$ cat src/rtl/srl_share_ctrl.sv
// srl_share_ctrl: shares one external 32-bit logical-right shifter between two
// requesters. Round-robin grant, operand and result registers, one op in flight.
module srl_share_ctrl #(
    parameter int unsigned SH_LAT = 1  // operand register to result capture, 1..15
) (
    input  logic        clk,
    input  logic        rst_n,

    input  logic        req0_valid_i,
    output logic        req0_ready_o,
    input  logic [31:0] req0_a_i,
    input  logic [4:0]  req0_shamt_i,

    input  logic        req1_valid_i,
    output logic        req1_ready_o,
    input  logic [31:0] req1_a_i,
    input  logic [4:0]  req1_shamt_i,

    output logic [31:0] sh_a_o,
    output logic [4:0]  sh_b_o,
    input  logic [31:0] sh_res_i,

    output logic        rsp_valid_o,
    input  logic        rsp_ready_i,
    output logic [31:0] rsp_data_o,
    output logic        rsp_src_o,
    output logic        busy_o
);

    localparam logic [1:0] StIdle = 2'd0;
    localparam logic [1:0] StBusy = 2'd1;
    localparam logic [1:0] StDone = 2'd2;

    // Countdown start so that capture lands SH_LAT edges after acceptance.
    localparam logic [3:0] CntInit = 4'(SH_LAT - 1);

    logic [1:0]  state_q, state_d;
    logic        prio_q, prio_d;
    logic [3:0]  cnt_q, cnt_d;
    logic [31:0] sh_a_q, sh_a_d;
    logic [4:0]  sh_b_q, sh_b_d;
    logic [31:0] rsp_data_q, rsp_data_d;
    logic        rsp_src_q, rsp_src_d;
    logic        rsp_valid_q, rsp_valid_d;

    logic        grant;
    logic        idle;
    logic        accept;

    assign idle = (state_q == StIdle);

    // Grant: a lone requester wins outright, a tie goes to the priority holder.
    always_comb begin
        grant = 1'b0;
        if (req0_valid_i && req1_valid_i) begin
            grant = prio_q;
        end else if (req1_valid_i) begin
            grant = 1'b1;
        end
    end

    // rst_n gating keeps both readies low while reset is held, even though the
    // state register already reads IDLE.
    assign req0_ready_o = rst_n & idle & ~grant & req0_valid_i;
    assign req1_ready_o = rst_n & idle &  grant & req1_valid_i;
    assign accept       = req0_ready_o | req1_ready_o;

    // Next-state: IDLE accepts, BUSY counts down and captures, DONE waits for consumer.
    always_comb begin
        state_d     = state_q;
        prio_d      = prio_q;
        cnt_d       = cnt_q;
        sh_a_d      = sh_a_q;
        sh_b_d      = sh_b_q;
        rsp_data_d  = rsp_data_q;
        rsp_src_d   = rsp_src_q;
        rsp_valid_d = rsp_valid_q;

        case (state_q)
            StIdle: begin
                if (accept) begin
                    sh_a_d    = grant ? req1_a_i : req0_a_i;
                    sh_b_d    = grant ? req1_shamt_i : req0_shamt_i;
                    rsp_src_d = grant;
                    prio_d    = ~grant;
                    cnt_d     = CntInit;
                    state_d   = StBusy;
                end
            end
            StBusy: begin
                if (cnt_q == 4'd0) begin
                    rsp_data_d  = sh_res_i;
                    rsp_valid_d = 1'b1;
                    state_d     = StDone;
                end else begin
                    cnt_d = cnt_q - 4'd1;
                end
            end
            StDone: begin
                // No bypass: a new request is only considered back in IDLE.
                if (rsp_ready_i) begin
                    rsp_valid_d = 1'b0;
                    state_d     = StIdle;
                end
            end
            default: begin
                state_d     = StIdle;
                rsp_valid_d = 1'b0;
            end
        endcase
    end

    // State and datapath registers; reset aborts any op in flight.
    always_ff @(posedge clk or negedge rst_n) begin
        if (!rst_n) begin
            state_q     <= StIdle;
            prio_q      <= 1'b0;
            cnt_q       <= 4'd0;
            sh_a_q      <= 32'd0;
            sh_b_q      <= 5'd0;
            rsp_data_q  <= 32'd0;
            rsp_src_q   <= 1'b0;
            rsp_valid_q <= 1'b0;
        end else begin
            state_q     <= state_d;
            prio_q      <= prio_d;
            cnt_q       <= cnt_d;
            sh_a_q      <= sh_a_d;
            sh_b_q      <= sh_b_d;
            rsp_data_q  <= rsp_data_d;
            rsp_src_q   <= rsp_src_d;
            rsp_valid_q <= rsp_valid_d;
        end
    end

    assign sh_a_o      = sh_a_q;
    assign sh_b_o      = sh_b_q;
    assign rsp_valid_o = rsp_valid_q;
    assign rsp_data_o  = rsp_data_q;
    assign rsp_src_o   = rsp_src_q;
    assign busy_o      = ~idle;

endmodule

$ cat config.mk
export PLATFORM = asap7
export DESIGN_NAME = srl_share_ctrl
export DESIGN_NICKNAME = d
export VERILOG_FILES = /design/src/rtl/srl_share_ctrl.sv
export SDC_FILE = /design/constraint.sdc
export NUM_CORES = 1
export LEC_CHECK = 0
export BUFFER_PORTS_ARGS = -buffer_cell BUFx3_ASAP7_75t_R
export CAP_MARGIN = 25
export CORE_AREA = 1 1 11.6 11.8
export CORNER = TC
export DETAILED_ROUTE_END_ITERATION = 16
export DIE_AREA = 0 0 12.6 12.8
export PLACE_DENSITY_LB_ADDON = 0.05
export SLEW_MARGIN = 15
export SYNTH_ARGS = -nofsm -noshare
export SYNTH_HDL_FRONTEND = slang
export SYNTH_SLANG_ARGS = --single-unit
export TNS_END_PERCENT = 5
$ cat constraint.sdc
# times in ps, capacitances in fF
create_clock -name clk -period 535 [get_ports clk]
set_clock_uncertainty 5 [all_clocks]
set_input_delay 26.75 -clock clk [delete_from_list [all_inputs] [get_ports clk]]
set_output_delay 26.75 -clock clk [all_outputs]
set_load 1 [all_outputs]
==> results of run 1 <==
[worst max-delay path, stage by stage, from the launching register on]
cell and delay (ps):
DFFASRHQNx1 91, NAND3x1 23, OR4x1 41, BUFx3 75
NAND2x1 34, OA21x2 27
[layout make-up]
cell class / instances / area (um2)
timing repair buffer: 404 / 32.3
sequential: 78 / 29.6
multi-input combinational: 213 / 23.8
fill: 402 / 14.4
tie: 78 / 3.41
inverter: 77 / 3.37
tap: 78 / 2.27
clock buffer: 13 / 1.44
clock inverter: 3 / 0.262
[metrics by stage]
step | hold slack, ps | power, mW
2_1_floorplan | 0.587 | 0.686
3_3_place_gp | 30.8 | 0.832
3_5_place_dp | 31.2 | 0.841
4_1_cts | -12.1 | 1.01
5_1_grt | 1.75 | 1.06
6_report | 6.06 | 1.03
[power groups by stage]
stage          registers, mW  logic [mW]  clock network [mW]
2_1_floorplan          0.356       0.330                   0
5_1_grt                0.369       0.580               0.116
6_report               0.363       0.553               0.111
4_1_cts                0.362       0.534               0.111
3_5_place_dp           0.367       0.474                   0
3_3_place_gp           0.366       0.466                   0
[Yosys cell counts]
master / number / share of area
NAND3x1: 1 / 0.0027
AND4x1: 1 / 0.0017
OA21x2: 34 / 0.059
OR3x1: 3 / 0.0045
INVx1: 77 / 0.057
DFFASRHQNx1: 78 / 0.50
AND3x1: 2 / 0.0030
AND2x2: 56 / 0.083
OR2x2: 1 / 0.0015
BUFx6f: 2 / 0.0050
BUFx3: 9 / 0.013
NAND2x1: 64 / 0.095
AO21x1: 6 / 0.0089
OA31x2: 27 / 0.10
OAI21x1: 4 / 0.0079
BUFx12f: 1 / 0.0045
OR4x1: 2 / 0.0035
TIEHIx1: 1 / 0.00074
AO222x2: 10 / 0.030
AOI21x1: 2 / 0.0040
BUFx2: 10 / 0.012
[sequential cells by signal, indices dropped and copies added, names as in the netlist]
register and cells:
cnt_q 4, sh_a_o 32, sh_b_o 5, prio_q 1, rsp_data_o 32, rsp_valid_o 1
state_q 2, rsp_src_o 1
[timing repair]
item / in CTS / in global routing
setup buffers: 0 / 0
hold buffers: 147 / 68
endpoints found under the hold margin: 98 / 62
[worst paths after layout]
path	start	end	depth (start not counted)	slack (ps)
max reg2reg	cnt_q[0]	rsp_data_o[25]	5	203
min	sh_res_i[2]	rsp_data_o[2]	4	6
max in group asynchronous	rst_n	rsp_data_o[19]	4	448
min reg2reg	cnt_q[2]	cnt_q[2]	1	61
max	cnt_q[0]	rsp_data_o[25]	5	203
min in group asynchronous	rst_n	sh_a_o[7]	4	13
[kinds of logic after synthesis]
kind of cell,count (synthesis)
AOI/OAI and AO/OA,83
buffers and inverters,99
and+or+nand+nor,130
DFF,78
other,1
[per-layer routing]
metal / GRT usage / wire length (um) / vias up
M1: - / - / 2090
M2: 0.219 / 471 / 2815
M3: 0.221 / 832 / 385
M4: 0.0420 / 166 / 116
M5: 0.0624 / 111 / 2
M6: 0 / 0 / 0
M7: 0 / 0 / -
[cell usage in the layout (no fill, tap or decap)]
cell type    count
OR2x2            1
AOI21x1          2
BUFx8            1
AO21x1           6
AND2x2          56
DFFASRHQNx1     78
OR3x1            3
NAND2x1         64
OA31x2          27
TIEHIx1         78
OR4x1            2
AND3x1           2
BUFx2          224
INVx3            1
OA21x2          34
BUFx10           3
AO222x2         10
BUFx6f           1
OAI21x1          4
BUFx3          188
INVx5            1
INVx4            1
NAND3x1          1
AND4x1           1
INVx1           77
==> key figures, run 1 <==
Pwr
  • Seq pwr share: 0.354
  • Cell internal pwr: 680 uW
  • Peak VDD IR: 6.46 mV
  • P per Cell Area: 10600 nW/um2
  • Clock share of power: 0.108
  • Leakage Power: 71.8 nW
  • Fraction of power spent switching nets: 0.338
  • Gate power share: 0.539
  • Sw power: 347 uW

Floorplan
  • I/O pins: 185
  • Std cell rows: 39
  • Die area: 161 um2
  • Die Y: 12.8 um
  • Chip Width: 12.6 um
  • Initial Util: 0.531
  • Core area: 111 um2

GRT
  • First-pass GRT wire length: 2330 um
  • Largest net degree at the start of global routing: 67
  • Vias in the first global route: 5166
  • Total grt overflow: 0
  • Total track usage: 0.110

Clocking
  • Root Driver: BUFx2
  • Clock tree sinks: 78
  • Clock transition at path regs: 37 ps
  • CTS tree: done
  • H-tree depth: 3
  • Clock Tree Buf Depth: 2
  • CTS buffer count: 9
  • Clock Latency Late Sink: 65 ps
  • Post-CTS Resized: 0

Cells and area
  • Final core utilization: 0.870
  • Nets: 972
  • Area grow syn2layout: 63.8%
  • Antenna Cells: 0
  • Fraction of layout cells with a size suffix above 1: 0.633
  • Post-route design area: 96.4 um2
  • Fin cells: 944

Synth
  • Largest family of logic cells by synthesized area: compound AO/OA/AOI/OAI gates
  • Simple-gate share of the synthesized area: 0.195
  • Seq/Total Area, Yosys: 0.502
  • Average cell area after synthesis: 0.151 um2
  • Adder-Cell Fraction of Synth Area: 0
  • Synth cell types: 21
  • YS warnings: 1
  • Mapped Area: 58.9 um2
  • Synth Instances: 391
  • Number of synthesized register bits: 78
  • Compound-Gate Fraction of Synth Area: 0.210
  • XOR/XNOR Fraction of Synth Area: 0

Detailed routing
  • Initial drt markers: 116
  • Total wire length: 1580 um
  • Drt first pass iters: 4
  • Avg Vias per Cell: 5.73
  • DR WL/cell: 1.68 um
  • Number of remaining DRC errors: 0
  • Antenna Violating Nets Remaining: 0
  • Vias: 5408

Status
  • Status: completed

Timing
  • Worst-Margin Slew: 203 ps
  • TNS Setup: 0 ps
  • Unrepaired setup endpoints after global routing: false
  • Finish-stage setup viols: 0
  • Final Hold Violating Endpoints: 0
  • Slew Limit Fails: 0
  • Max frequency: 3020 MHz
  • Slew HR: 0.364
  • Minimum clock period: 332 ps
  • Final period util: 0.620
  • Setup WS post-layout: 203 ps

Placement
  • Port bufs: 184
  • Post-DP Area: 79.1 um2
  • Setup Slack @ Placement: 219 ps
  • Placed Cells: 713
  • Routability congestion estimate: 0.554
  • DP HPWL: 957 um

Critical path
  • CP arrival: 374 ps
  • Startpoint Class: flip-flop
  • CP max FO: 66
  • Kind of critical path: flip-flop to flip-flop
  • WP data required: 577 ps
  • CP Capture Type: flip-flop

Worst hold path
  • Hold Path Class: input pin to flip-flop

Run
  • Max cap viols: 0
(Power assumes the default switching activity.)
==> run 2, diff against run 1 <==
--- a/config.mk
+++ b/config.mk
@@ -7,10 +7,10 @@
 export LEC_CHECK = 0
 export BUFFER_PORTS_ARGS = -buffer_cell BUFx3_ASAP7_75t_R
 export CAP_MARGIN = 25
-export CORE_AREA = 1 1 11.6 11.8
+export CORE_AREA = 1 1 12 12.2
 export CORNER = TC
 export DETAILED_ROUTE_END_ITERATION = 16
-export DIE_AREA = 0 0 12.6 12.8
+export DIE_AREA = 0 0 13 13.2
 export PLACE_DENSITY_LB_ADDON = 0.05
 export SLEW_MARGIN = 15
 export SYNTH_ARGS = -nofsm -noshare
==> constraint.sdc (replaced) <==
# times in ps, capacitances in fF
create_clock -name clk -period 345 [get_ports clk]
set_clock_uncertainty 5 [all_clocks]
set_input_delay 17.25 -clock clk [delete_from_list [all_inputs] [get_ports clk]]
set_output_delay 17.25 -clock clk [all_outputs]
set_load 1 [all_outputs]
==> key figures, run 2 (same netlist as run 1, synthesis figures left out) <==
Detailed routing
  • Drt first pass iters: 4
  • Antenna Violating Nets Remaining: 0
  • DR WL M3: 720 um
  • WL M4: 152 um
  • DR WL/cell: 1.56 um
  • Number of remaining DRC errors: 0
  • Avg Vias per Cell: 5.59
  • Vias: 5173
  • Total wire length: 1440 um
  • Initial drt markers: 85
  • M2 wire length: 453 um

Cells and area
  • Antenna Cells: 0
  • Commonest non-fill, non-tap cell in the layout: BUFx2
  • Most frequent cells in the layout: BUFx2 (191), BUFx3 (188), DFFASRHQNx1 (78), TIEHIx1 (78), INVx1 (77)
  • Fin cells: 926
  • Nets: 950
  • Area grow syn2layout: 62.0%
  • Fillers: 619
  • Fraction of layout cells with a size suffix above 1: 0.623

Timing
  • Final period util: 0.951
  • Final hold slack: 3.35 ps
  • Max frequency: 3050 MHz
  • Slew Limit Fails: 0
  • Finish-stage setup viols: 0
  • Setup WS post-layout: 17.0 ps
  • Minimum clock period: 328 ps
  • TNS Setup: 0 ps
  • Final Hold Violating Endpoints: 0
  • Unrepaired setup endpoints after global routing: false
  • Worst-Margin Slew: 133 ps
  • Slew HR: 0.583

Critical path
  • Worst path max stage delay: 81 ps
  • Buffers and inverters on the worst path: 2
  • Kind of critical path: flip-flop to flip-flop
  • Worst reg-to-reg setup slack: 17 ps
  • Startpoint Class: flip-flop
  • CP Capture Type: flip-flop
  • CP arrival: 372 ps
  • WP data required: 389 ps
  • Critical-path top delay cell: DFFASRHQNx1
  • Top delay family on crit path: flip-flops
  • Cells along the critical path: AND3x1 > OAI21x1 > BUFx10 > NAND2x1 > OA31x2 > BUFx2
  • Critical Path Start: state_q[0]
  • CP max FO: 61
  • FF-to-FF Start: state_q[0]

Floorplan
  • Core area: 121 um2
  • Std cell rows: 41
  • Die area: 172 um2
  • I/O pins: 185
  • Initial Util: 0.485
  • Chip Width: 13 um
  • Die Y: 13.2 um

Clocking
  • Clock tree sinks: 78
  • H-tree depth: 3
  • Post-CTS Setup Inserts: 0
  • Post-CTS Resized: 0
  • Root Driver: BUFx4
  • Clock transition at path regs: 25 ps
  • Clock Tree Buf Depth: 2
  • CTS buffer count: 9
  • CTS tree: done
  • CTS hold repair buffers: 148
  • Clock Latency Late Sink: 63 ps

Run
  • Max cap viols: 0

Worst hold path
  • Hold Path Class: input pin to flip-flop
  • Min-Delay Startpoint: sh_res_i[29]

Pwr
  • Total power after layout: 1.60 mW
  • P per Cell Area: 16700 nW/um2
  • Leakage Power: 71.3 nW
  • Peak VDD IR: 10.9 mV

GRT
  • Total track usage: 0.0978
  • Largest net degree at the start of global routing: 62
  • First-pass GRT wire length: 2210 um
  • Total grt overflow: 0
  • Vias in the first global route: 5045

Placement
  • DP HPWL: 977 um
  • Port bufs: 184
  • Setup Slack @ Placement: 63.2 ps
  • Placed Cells: 719
  • Routability congestion estimate: 0.561

Status
  • Status: completed
run 2: path summary, 6_finish.rpt:
| check | endpoint | depth (start not counted) |
|---|---|---|
| min reg2reg | prio_q | 1 |
| min | rsp_data_o[29] | 4 |
| min in group asynchronous | sh_a_o[31] | 4 |
| max reg2reg | sh_a_o[5] | 6 |
| max in group asynchronous | rsp_data_o[4] | 5 |
| max | sh_a_o[5] | 6 |
run 2: tightest hold or removal path, stage by stage:
cell and delay [ps]:
BUFx2 16, BUFx3 16, BUFx2 17, OA21x2 23
run 2: final cells by class:
class	count	area (um2)	area share
Timing Repair Buffer	382	31.0	0.325
Sequential cell	78	29.6	0.310
Tap cell	82	2.39	0.0251
Clock buffer	12	1.47	0.0154
Tie cell	78	3.41	0.0358
Multi-Input combinational cell	213	23.8	0.250
Clock inverter	4	0.335	0.00351
Inverter	77	3.37	0.0353
run 2: per-stage QoR:
stage	util	instance area [um2]
final	0.786	95.4
after global routing	0.786	95.4
after CTS	0.761	92.3
after detailed placement	0.657	79.7
after global placement	0.654	79.4
after floorplan	-	62.3
run 2: where the power goes:
group / switching, mW / internal, mW
registers: 0.0982 / 0.465
clock network: 0.0939 / 0.0835
logic: 0.335 / 0.521
total: 0.528 / 1.07
run 2: routing by layer:
layer  vias to the layer above  track usage  part of all wire
M1                        2046            -                 -
M2                        2678        0.189              0.31
M3                         338        0.197              0.50
M4                         111       0.0458              0.11
M5                           0       0.0516             0.080
M6                           0            0                 0
M7                           -            0                 0
==> run 3, diff against run 2 <==
--- a/config.mk
+++ b/config.mk
@@ -7,10 +7,11 @@
 export LEC_CHECK = 0
 export BUFFER_PORTS_ARGS = -buffer_cell BUFx3_ASAP7_75t_R
 export CAP_MARGIN = 25
-export CORE_AREA = 1 1 12 12.2
+export CORE_AREA = 1 1 11.9 12.1
 export CORNER = TC
+export CTS_BUF_LIST = BUFx8_ASAP7_75t_R
 export DETAILED_ROUTE_END_ITERATION = 16
-export DIE_AREA = 0 0 13 13.2
+export DIE_AREA = 0 0 12.9 13.1
 export PLACE_DENSITY_LB_ADDON = 0.05
 export SLEW_MARGIN = 15
 export SYNTH_ARGS = -nofsm -noshare
==> constraint.sdc (replaced) <==
# times in ps, capacitances in fF
create_clock -name clk -period 349 [get_ports clk]
set_clock_uncertainty 5 [all_clocks]
set_input_delay 17.45 -clock clk [delete_from_list [all_inputs] [get_ports clk]]
set_output_delay 17.45 -clock clk [all_outputs]
set_load 1 [all_outputs]
==> key figures, run 3 (same netlist as run 1, synthesis figures left out) <==
Detailed routing
  • Drt first pass iters: 4
  • Antenna Violating Nets Remaining: 0
  • WL M4: 145 um
  • DR WL M3: 675 um
  • M2 wire length: 441 um
  • Vias: 4976
  • Number of remaining DRC errors: 0
  • Initial drt markers: 88
  • Avg Vias per Cell: 5.69
  • Total wire length: 1380 um
  • DR WL/cell: 1.58 um

Timing
  • TNS Setup: 0 ps
  • Final Hold Violating Endpoints: 0
  • Unrepaired setup endpoints after global routing: false
  • Setup WS post-layout: 39.9 ps
  • Final hold slack: 1.73 ps
  • Final period util: 0.886
  • Worst-Margin Slew: 155 ps
  • Slew Limit Fails: 0
  • Slew HR: 0.515
  • Minimum clock period: 309 ps
  • Max frequency: 3230 MHz
  • Finish-stage setup viols: 0

Floorplan
  • Die Y: 13.1 um
  • Die area: 169 um2
  • Initial Util: 0.502
  • I/O pins: 185
  • Core area: 117 um2
  • Chip Width: 12.9 um
  • Std cell rows: 40

Worst hold path
  • Hold path depth: 3
  • Min-Delay Endpoint: sh_a_o[31]
  • Hold Path Class: input pin to flip-flop
  • Min-Delay Startpoint: req1_a_i[31]

Cells and area
  • Sequential cell area: 29.6 um2
  • Fillers: 562
  • Fin cells: 874
  • Fraction of layout cells with a size suffix above 1: 0.598
  • Antenna Cells: 0
  • Most frequent cells in the layout: BUFx3 (188), BUFx2 (140), INVx1 (78), DFFASRHQNx1 (78), TIEHIx1 (78)
  • Area grow syn2layout: 56.5%
  • Commonest non-fill, non-tap cell in the layout: BUFx3
  • Nets: 901
  • Multi-input logic area: 23.8 um2

Critical path
  • Critical-path top delay cell: DFFASRHQNx1
  • Buffers and inverters on the worst path: 1
  • Critical Path Start: cnt_q[0]
  • WP data required: 379 ps
  • Worst path max stage delay: 85 ps
  • CP arrival: 339 ps
  • RR Endpoint: rsp_data_o[11]
  • Top delay family on crit path: simple AND/OR/NAND/NOR gates
  • Cells along the critical path: NAND3x1 > OR4x1 > BUFx6f > NAND2x1 > OA21x2
  • FF-to-FF Start: cnt_q[0]
  • Worst reg-to-reg setup slack: 40 ps
  • CP max FO: 66
  • FF-to-FF path depth: 5
  • CP Capture Type: flip-flop
  • Kind of critical path: flip-flop to flip-flop
  • Startpoint Class: flip-flop

Placement
  • Routability congestion estimate: 0.573
  • Setup Slack @ Placement: 73.3 ps
  • Port bufs: 184
  • Placed Cells: 719
  • DP HPWL: 956 um

Pwr
  • Leakage Power: 68.7 nW
  • Peak VDD IR: 9.90 mV
  • Total power after layout: 1.57 mW
  • P per Cell Area: 17000 nW/um2

GRT
  • Total track usage: 0.101
  • Vias in the first global route: 5003
  • Total grt overflow: 0
  • First-pass GRT wire length: 2240 um
  • Largest net degree at the start of global routing: 67

Run
  • Max cap viols: 0

Clocking
  • Clock transition at path regs: 16 ps
  • CTS buffer count: 9
  • H-tree depth: 3
  • Clock tree sinks: 78
  • Clock Latency Late Sink: 53 ps
  • Post-CTS Setup Inserts: 0
  • Clock Tree Buf Depth: 2
  • Root Driver: BUFx8
  • CTS tree: done

Status
  • Status: completed
-- run 3: how the worst max path moves through the flow --
stage,end,slack [ps],depth (start not counted)
6_report,rsp_data_o[11],40,5
5_1_grt,sh_a_o[7],36,6
4_1_cts,sh_a_o[13],56,6
3_5_place_dp,rsp_data_o[11],73,5
3_3_place_gp,sh_a_o[12],78,5
2_1_floorplan,sh_a_o[14],97,6
-- run 3: final cells by class --
cell class,count,area share
Inverter,77,0.0365
Clock inverter,6,0.00395
Timing Repair Buffer,333,0.301
Sequential cell,78,0.321
Tie cell,78,0.0370
Multi-Input combinational cell,213,0.259
Tap cell,80,0.0253
Clock buffer,9,0.0171
-- run 3: worst reg2reg max path: stages (launching register included) --
cell and delay, ps:
DFFASRHQNx1 85, NAND3x1 24, OR4x1 45, BUFx6f 36, NAND2x1 71, OA21x2 27
-- run 3: per-stage QoR --
stage | instance area [um2] | util
after global routing | 92.2 | 0.786
after detailed placement | 80.0 | 0.683
after CTS | 91.1 | 0.777
after global placement | 79.5 | 0.678
final | 92.2 | 0.786
after floorplan | 62.3 | -
-- run 3: per-layer routing --
layer | track usage | share of wire | vias to the layer above
M1 | - | - | 1947
M2 | 0.205 | 0.32 | 2579
M3 | 0.206 | 0.49 | 335
M4 | 0.0374 | 0.11 | 115
M5 | 0.0532 | 0.083 | 0
M6 | 0 | 0 | 0
M7 | 0 | 0 | -
-- run 3: report_power, final --
group          total (mW)  internal (mW)  switching, mW
Combinational       0.829          0.501          0.328
Sequential          0.555          0.461         0.0937
Clock               0.184         0.0924         0.0915
-- run 3: what timing repair did --
action / CTS / global route
hold buffers: 125 / 15
gates resized for setup: 0 / 0
hold endpoints to repair: 92 / 9
